===== src/rtl/uart_rx.sv =====
// rtl/uart_rx.sv - 8N1 UART receiver with mid-bit sampling and error strobes.
// Define UART_RX_PARITY_EN to expect an even-parity bit before the stop bit.
module uart_rx #(
  parameter int TICKS_PER_BIT = 87
) (
  input  logic       clk,
  input  logic       reset,
  input  logic       rx,
  output logic [7:0] data_out,
  output logic       valid,
  output logic       frame_error,
  output logic       parity_error,
  output logic       busy
);

  localparam logic [7:0] HALF_M1 = 8'(TICKS_PER_BIT / 2 - 1);
  localparam logic [7:0] TERM    = 8'(TICKS_PER_BIT - 1);

`ifdef UART_RX_PARITY_EN
  typedef enum logic [2:0] {
    S_IDLE = 3'd0, S_START = 3'd1, S_DATA = 3'd2, S_STOP = 3'd3,
    S_WAIT_HIGH = 3'd4, S_PARITY = 3'd5
  } state_t;
`else
  typedef enum logic [2:0] {
    S_IDLE = 3'd0, S_START = 3'd1, S_DATA = 3'd2, S_STOP = 3'd3,
    S_WAIT_HIGH = 3'd4
  } state_t;
`endif

  state_t      state, state_n;
  logic        rx_q1, rx_s;
  logic [7:0]  tick;
  logic [2:0]  bit_idx;
  logic [7:0]  shift;
  logic        half_hit, bit_hit;

  assign half_hit = (tick == HALF_M1);
  assign bit_hit  = (tick == TERM);
  assign busy     = (state != S_IDLE);

  // Two-flop synchronizer, preset high so reset never looks like a start bit
  always_ff @(posedge clk or negedge reset) begin
    if (!reset) begin
      rx_q1 <= 1'b1;
      rx_s  <= 1'b1;
    end else begin
      rx_q1 <= rx;
      rx_s  <= rx_q1;
    end
  end

  always_ff @(posedge clk or negedge reset) begin
    if (!reset) state <= S_IDLE;
    else        state <= state_n;
  end

  always_comb begin
    state_n = state;
    case (state)
      S_IDLE:      if (!rx_s) state_n = S_START;
      S_START:     if (half_hit) state_n = rx_s ? S_IDLE : S_DATA;
      S_DATA: begin
        if (bit_hit && bit_idx == 3'd7) begin
`ifdef UART_RX_PARITY_EN
          state_n = S_PARITY;
`else
          state_n = S_STOP;
`endif
        end
      end
`ifdef UART_RX_PARITY_EN
      S_PARITY:    if (bit_hit) state_n = S_STOP;
`endif
      S_STOP:      if (bit_hit) state_n = rx_s ? S_IDLE : S_WAIT_HIGH;
      S_WAIT_HIGH: if (rx_s) state_n = S_IDLE;
      default:     state_n = S_IDLE;
    endcase
  end

`ifdef UART_RX_PARITY_EN
  logic par_bad;
  logic par_strobe;
  assign parity_error = par_strobe;
`else
  assign parity_error = 1'b0;
`endif

  always_ff @(posedge clk or negedge reset) begin
    if (!reset) begin
      tick        <= 8'd0;
      bit_idx     <= 3'd0;
      shift       <= 8'd0;
      data_out    <= 8'd0;
      valid       <= 1'b0;
      frame_error <= 1'b0;
`ifdef UART_RX_PARITY_EN
      par_bad     <= 1'b0;
      par_strobe  <= 1'b0;
`endif
    end else begin
      valid       <= 1'b0;
      frame_error <= 1'b0;
`ifdef UART_RX_PARITY_EN
      par_strobe  <= 1'b0;
`endif
      case (state)
        S_START: begin
          tick    <= half_hit ? 8'd0 : tick + 8'd1;
          bit_idx <= 3'd0;
        end
        S_DATA: begin
          if (bit_hit) begin
            shift[bit_idx] <= rx_s;
            bit_idx        <= bit_idx + 3'd1;
            tick           <= 8'd0;
          end else begin
            tick <= tick + 8'd1;
          end
        end
`ifdef UART_RX_PARITY_EN
        S_PARITY: begin
          if (bit_hit) begin
            par_bad <= (^shift) ^ rx_s;
            tick    <= 8'd0;
          end else begin
            tick <= tick + 8'd1;
          end
        end
`endif
        S_STOP: begin
          if (bit_hit) begin
            tick <= 8'd0;
            // A low stop bit outranks a parity mismatch
            if (!rx_s) begin
              frame_error <= 1'b1;
`ifdef UART_RX_PARITY_EN
            end else if (par_bad) begin
              par_strobe <= 1'b1;
`endif
            end else begin
              data_out <= shift;
              valid    <= 1'b1;
            end
          end else begin
            tick <= tick + 8'd1;
          end
        end
        default: begin
          tick    <= 8'd0;
          bit_idx <= 3'd0;
        end
      endcase
    end
  end

endmodule


===== config.mk =====
export PLATFORM = asap7
export DESIGN_NAME = uart_rx
export DESIGN_NICKNAME = d
export VERILOG_FILES = /design/src/rtl/uart_rx.sv
export SDC_FILE = /design/constraint.sdc
export NUM_CORES = 1
export LEC_CHECK = 0
export ABC_AREA = 1
export BUFFER_PORTS_ARGS = -buffer_cell BUFx3_ASAP7_75t_R
export CAP_MARGIN = 10
export CORE_UTILIZATION = 50
export CORNER = BC
export DETAILED_ROUTE_END_ITERATION = 8
export HOLD_SLACK_MARGIN = 6.0
export PLACE_DENSITY = 0.78
export SETUP_SLACK_MARGIN = 30.0
export SYNTH_ARGS = -nofsm -noshare
export SYNTH_HDL_FRONTEND = slang
export SYNTH_SLANG_ARGS = --single-unit

===== constraint.sdc =====
# times in ps, capacitances in fF
create_clock -name clk -period 190 [get_ports clk]
set_input_delay 19 -clock clk [delete_from_list [all_inputs] [get_ports clk]]
set_output_delay 19 -clock clk [all_outputs]
set_load 2 [all_outputs]

==> run metrics, run 1 <==
Avg WL per Cell=1.259 microns; post-route ant nets=0; DR WL M3=242 microns; synth top area cells=DFFASRHQNx1 (44%), NOR2x1 (8.9%), NAND2x1 (8.3%), INVx1 (5.8%), NOR3x1 (4.9%); syn_area_per_cell=0.1369 sq um; DIE HEIGHT=9.672 microns; Placement Rows=28; Clk Latency, worst-skew pair=37 ps; clock share of power=19.3%; ant diodes=0; GR Util M4=2.252%; CTS Buf Count=5; Crit Path Class=flop to flop; clk_skew=3.041 ps; Compound-Gate Fraction of Synth Area=10.85%; IR drop worst, VDD=5242 uV; Fill cells=295; CTS sink cnt=34; Net Sw Power=313.6 uW; via count=1903; total wire length=452 microns; post-synthesis cell count=215; GRT Util Overall=6.875%; Area Overhead vs Synth=26.89%; R2R setup slack=15 ps; Post-DP HPWL=325.2 microns; CP max FO=3; Critical Path RT=215 ps; Die Area=93.55 sq um; Seq pwr share=30.6%; share of the synthesized area in the top cell type=43.78%; Leak=19.93 nW; post-DR vias/cell=5.301; M2 WL=170 microns; Slew Viols, Final=0; status=completed; unrepaired setup endpoints after global routing=true; Core Util, Final=64.89%; io pins=15; Simple-Gate Fraction of Synth Area=36.50%; synth warn=1; largest family of logic cells by synthesized area=simple AND/OR/NAND/NOR gates; M3 Use GR=15.11%; worst hold slack=13.19 ps; Peak Freq=5.709 GHz; CTS tree=done; Yosys reg bits=34; Die W=9.672 microns; DRC=0; Synth cell types=27; startpoint types=flop; drt pass-1 iters=3; Arr. time, crit path=200 ps; setup_tns=0 ps; Iter 0 DRT Violations=18; vias in the first global route=1882; GR peak layer=M3; Synth Cell Area=29.44 sq um; cell area after layout=37.35 sq um; H-tree depth=2; fin crit share=92.18%; adder-cell share of the synthesized area=0%; Starting Density=51.14%; DR WL M4=26 microns; power density over the cells=18530 mW/mm^2; first-pass GRT wire length=806 microns; XOR/XNOR share of the synthesized area=0%; Seq/Total Area, Yosys=43.78%; GR M2 Demand/Resource=13.94%; clk slew on worst S/H paths=21 ps; worst slew pin tran=105.1 ps; GP Congestion=0.5090; max-cap violations=0; Rel. slew slack=67.15%; Final #Nets=306; largest net degree at the start of global routing=33; part of the power in combinational logic=50.1%; Fin. Hold Viols=0; port bufs=13; root buf cell=BUFx2; total grt overflow=0; cell internal pwr=378.6 uW; fin crit period=175.1 ps; ratio of cells with drive above 1 in the final layout=30.36%; post-synth top area cell=DFFASRHQNx1; Max clock buf depth=2; Net Sw Frac=45.31%; final setup vio count=0; core area=57.56 sq um; Critical Path End Type=flop; placed cell area=34.44 sq um; Hold Path Class=input port to flop
==> registers in the layout (all words and copies together), names as in the netlist <==
signal	flops
data_out	8
shift	8
tick	8
bit_idx	3
state	3
frame_error	1
rx_q1	1
rx_s	1
valid	1
==> cell usage in the layout, fill, tap and decap left out, drive strengths merged <==
| master | count |
|---|---|
| OAI21 | 6 |
| AO21 | 11 |
| DFFASRHQN | 34 |
| INV | 44 |
| OR4 | 1 |
| BUF | 57 |
| NOR3 | 9 |
| OAI22 | 1 |
| NOR2 | 37 |
| NAND2 | 33 |
| AND3 | 6 |
| AND4 | 1 |
| TIELO | 1 |
| AOI21 | 10 |
| AND2 | 11 |
| OA21 | 2 |
| TIEHI | 34 |
| NAND3 | 5 |
==> kinds of logic after synthesis <==
logic type / count (synthesis)
AO/OA/AOI/OAI: 30
AND/OR/NAND/NOR: 102
other: 2
buffers and inverters: 47
flip-flops: 34
==> final timing paths <==
path / depth (start not counted) / end / from
max: 6 / tick[5]$_DFF_PN0_ / tick[1]$_DFF_PN0_
min: 4 / rx_q1$_DFF_PN1_ / rx
max reg2reg: 6 / tick[5]$_DFF_PN0_ / tick[1]$_DFF_PN0_
min reg2reg: 1 / rx_s$_DFF_PN1_ / rx_q1$_DFF_PN1_
max in group asynchronous: 5 / bit_idx[1]$_DFFE_PN0P_ / reset
min in group asynchronous: 5 / rx_q1$_DFF_PN1_ / reset
==> worst max-delay path, cell delays in order (launching register included) <==
cell         delay, ps
DFFASRHQNx1         54
BUFx3               20
OR4x1               34
NOR2x1              17
INVx1               11
NAND2x1              9
AND3x1              18
==> through the flow <==
step                total power [mW]  worst slack [ps]  std cells
floorplan                     0.4622             11.11        248
global placement              0.5115             16.12        327
detailed placement            0.5137             12.83        327
CTS                           0.6873             13.48        356
global route                  0.7158             9.293        359
finish                        0.6923             14.85        359
==> power groups by stage <==
stage | combinational, mW | clock [mW] | sequential (mW)
6_report | 0.347 | 0.134 | 0.212
5_1_grt | 0.362 | 0.141 | 0.213
4_1_cts | 0.341 | 0.134 | 0.213
3_5_place_dp | 0.294 | 0 | 0.220
3_3_place_gp | 0.292 | 0 | 0.219
2_1_floorplan | 0.241 | 0 | 0.222
==> synthesized netlist by cell type <==
library cell	count
INVx3	1
OAI22x1	1
AO21x2	1
NOR2x2	7
NAND3x1	5
TIEHIx1	1
NOR2x1	30
INVx2	3
OAI21x1	6
BUFx6f	1
OA21x2	2
AO21x1	10
TIELOx1	1
DFFASRHQNx1	34
NAND2x2	5
INVx1	39
AND2x2	9
BUFx2	1
BUFx12f	1
AND2x4	1
AND4x2	1
NAND2x1	28
AND3x1	6
AOI21x1	10
NOR3x1	9
OR4x1	1
INVx4	1
==> final cells by class <==
cell class,count,area (sq um),share of cell area [%]
inverters,44,2.056,5.504
well taps,56,1.633,4.372
multi-input cells,133,14.36,38.45
flip-flops and latches,34,12.89,34.50
tie cells,35,1.531,4.098
clock buffers,7,0.5103,1.366
repair buffers,50,4.374,11.71
==> per-layer routing <==
layer | part of all wire (%) | vias up
M1 | - | 790
M7 | 0 | -
M6 | 0 | 0
M3 | 54 | 54
M2 | 38 | 1047
M4 | 5.8 | 12
M5 | 2.7 | 0
==> what timing repair did <==
| action | in CTS | in global routing |
|---|---|---|
| setup endpoints to repair | 29 | 31 |
| gates cloned | 1 | 0 |
| setup buffers | 13 | 3 |
| hold buffers | 8 | 0 |
| hold endpoints to repair | 35 | 0 |
| pin swaps | 11 | 6 |
| gates resized for setup | 2 | 2 |
No activity file was read; power rests on OpenSTA's default activity.
==> run 2: changes to the inputs <==
--- a/config.mk
+++ b/config.mk
@@ -12,7 +12,7 @@
 export CORNER = BC
 export DETAILED_ROUTE_END_ITERATION = 8
 export HOLD_SLACK_MARGIN = 6.0
-export PLACE_DENSITY = 0.78
+export PLACE_DENSITY_LB_ADDON = 0.05
 export SETUP_SLACK_MARGIN = 30.0
 export SYNTH_ARGS = -nofsm -noshare
 export SYNTH_HDL_FRONTEND = slang
==> run metrics, run 2 (synthesis gave the netlist of run 1 again) <==
status=completed (unchanged); max-cap violations=0 (unchanged); CTS sink cnt=34 (unchanged); Rel. slew slack=66.57% (was 67.15%); fin crit period=176.3 ps (was 175.1 ps); DIE HEIGHT=9.672 microns (unchanged); H-tree depth=2 (unchanged); Final #Nets=304 (was 306); IR drop worst, VDD=5134 uV (was 5242 uV); ratio of cells with drive above 1 in the final layout=31.33% (was 30.36%); post-DR vias/cell=5.357 (was 5.301); cell area after layout=37.56 sq um (was 37.35 sq um); CP max FO=17 (was 3); power density over the cells=18650 mW/mm^2 (was 18530 mW/mm^2); largest net degree at the start of global routing=33 (unchanged); Overall Power=700.6 uW (was 692.3 uW); Arr. time, crit path=200 ps (about the same); fin crit share=92.78% (was 92.18%); final setup vio count=0 (unchanged); DRC=0 (unchanged); drt pass-1 iters=4 (was 3); Slew Viols, Final=0 (unchanged); area of the multi-input gates=14.46 sq um (was 14.36 sq um); Hold Path Class=input port to flop (unchanged); Iter 0 DRT Violations=17 (was 18); Placement Rows=28 (unchanged); setup_tns=0 ps (unchanged); root buf cell=BUFx2 (unchanged); worst setup path startpoint=tick[2]$_DFF_PN0_ (was tick[1]$_DFF_PN0_); first-pass GRT wire length=784 microns (was 806 microns); total wire length=452 microns (unchanged); GRT Util Overall=6.739% (was 6.875%); Die Area=93.55 sq um (unchanged); Area Overhead vs Synth=27.59% (was 26.89%); Starting Density=51.14% (unchanged); Avg WL per Cell=1.270 microns (was 1.259 microns); unrepaired setup endpoints after global routing=true (unchanged); FF/Latch Area=12.89 sq um (unchanged); total grt overflow=0 (unchanged); Leak=20.35 nW (was 19.93 nW); via count=1907 (was 1903); reg-to-reg critical path startpoint=tick[2]$_DFF_PN0_ (was tick[1]$_DFF_PN0_); GP Congestion=0.5128 (was 0.5090); vias in the first global route=1868 (was 1882); worst hold slack=13.48 ps (was 13.19 ps); Critical Path End Type=flop (unchanged); Post-DP HPWL=317.4 microns (was 325.2 microns); clk slew on worst S/H paths=22 ps (was 21 ps); CTS Buf Count=5 (unchanged); Clk Latency, worst-skew pair=37 ps (about the same); Peak Freq=5.673 GHz (was 5.709 GHz); ant diodes=0 (unchanged); Max clock buf depth=2 (unchanged); core area=57.56 sq um (unchanged); port bufs=13 (unchanged); io pins=15 (unchanged); Die W=9.672 microns (unchanged); startpoint types=flop (unchanged); Fill cells=338 (was 295); Fin. Hold Viols=0 (unchanged); worst slew pin tran=107.0 ps (was 105.1 ps); hold path start=rx (unchanged); Critical Path RT=214 ps (was 215 ps); Largest regs=data_out x8, shift x8, tick x8 (unchanged); post-route ant nets=0 (unchanged); clk_skew=3.013 ps (was 3.041 ps); placed cell area=34.35 sq um (was 34.44 sq um); Crit Path Class=flop to flop (unchanged); most frequent cells in the layout=INVx1 (37), BUFx3 (37), DFFASRHQNx1 (34), TIEHIx1 (34), NOR2x1 (28) (was BUFx3 (40), INVx1 (39), DFFASRHQNx1 (34), TIEHIx1 (34), NOR2x1 (29)); CTS tree=done (unchanged)
==> run 2: area by class of cell <==
class                           count  share of cell area [%]
Clock buffer                        6                   1.436
Inverter                           44                   5.590
Multi-Input combinational cell    132                   38.51
Sequential cell                    34                   34.32
Tap cell                           56                   4.348
Tie cell                           35                   4.076
Timing Repair Buffer               49                   11.72
==> run 2: metal layers <==
layer  global-route usage, %  routed length, microns
M7                         0                       0
M3                     14.24                     239
M4                     2.297                      30
M2                     14.36                     172
M6                         0                       0
M5                     1.879                      10
==> run 2: path summary, 6_finish.rpt <==
check / end / slack (ps) / depth (start not counted)
min in group asynchronous: rx_q1$_DFF_PN1_ / 17 / 5
min reg2reg: rx_s$_DFF_PN1_ / 31 / 1
max: data_out[2]$_DFFE_PN0P_ / 14 / 6
max reg2reg: data_out[2]$_DFFE_PN0P_ / 14 / 6
min: rx_q1$_DFF_PN1_ / 13 / 4
max in group asynchronous: data_out[2]$_DFFE_PN0P_ / 122 / 5
==> run 2: through the flow <==
stage                     utilization [%]  setup slack (ps)  cells
after floorplan                         -             11.11    248
after global placement              59.68             15.13    326
after detailed placement            59.68             13.36    326
after CTS                           65.10             15.92    355
after global routing                65.25             9.541    356
final                               65.25             13.73    356
==> run 2: power breakdown <==
| part | switching (mW) | internal (mW) |
|---|---|---|
| Clock | 0.0841 | 0.0593 |
| Combinational | 0.206 | 0.140 |
| Sequential | 0.0231 | 0.188 |
==> run 2: timing repair <==
action	CTS	global route
setup buffers	15	1
endpoints found under the setup margin	29	31
hold buffers	8	0
pin swaps	12	8
gates resized for setup	9	0
endpoints found under the hold margin	35	0
==> run 2: worst max-delay path, cell delays in order (launching register included) <==
cell and delay (ps):
DFFASRHQNx1 60, NOR2x2 16, NAND2x2 13, NOR2x2 16, AND2x6 26, NOR2x1 10
AO21x1 13
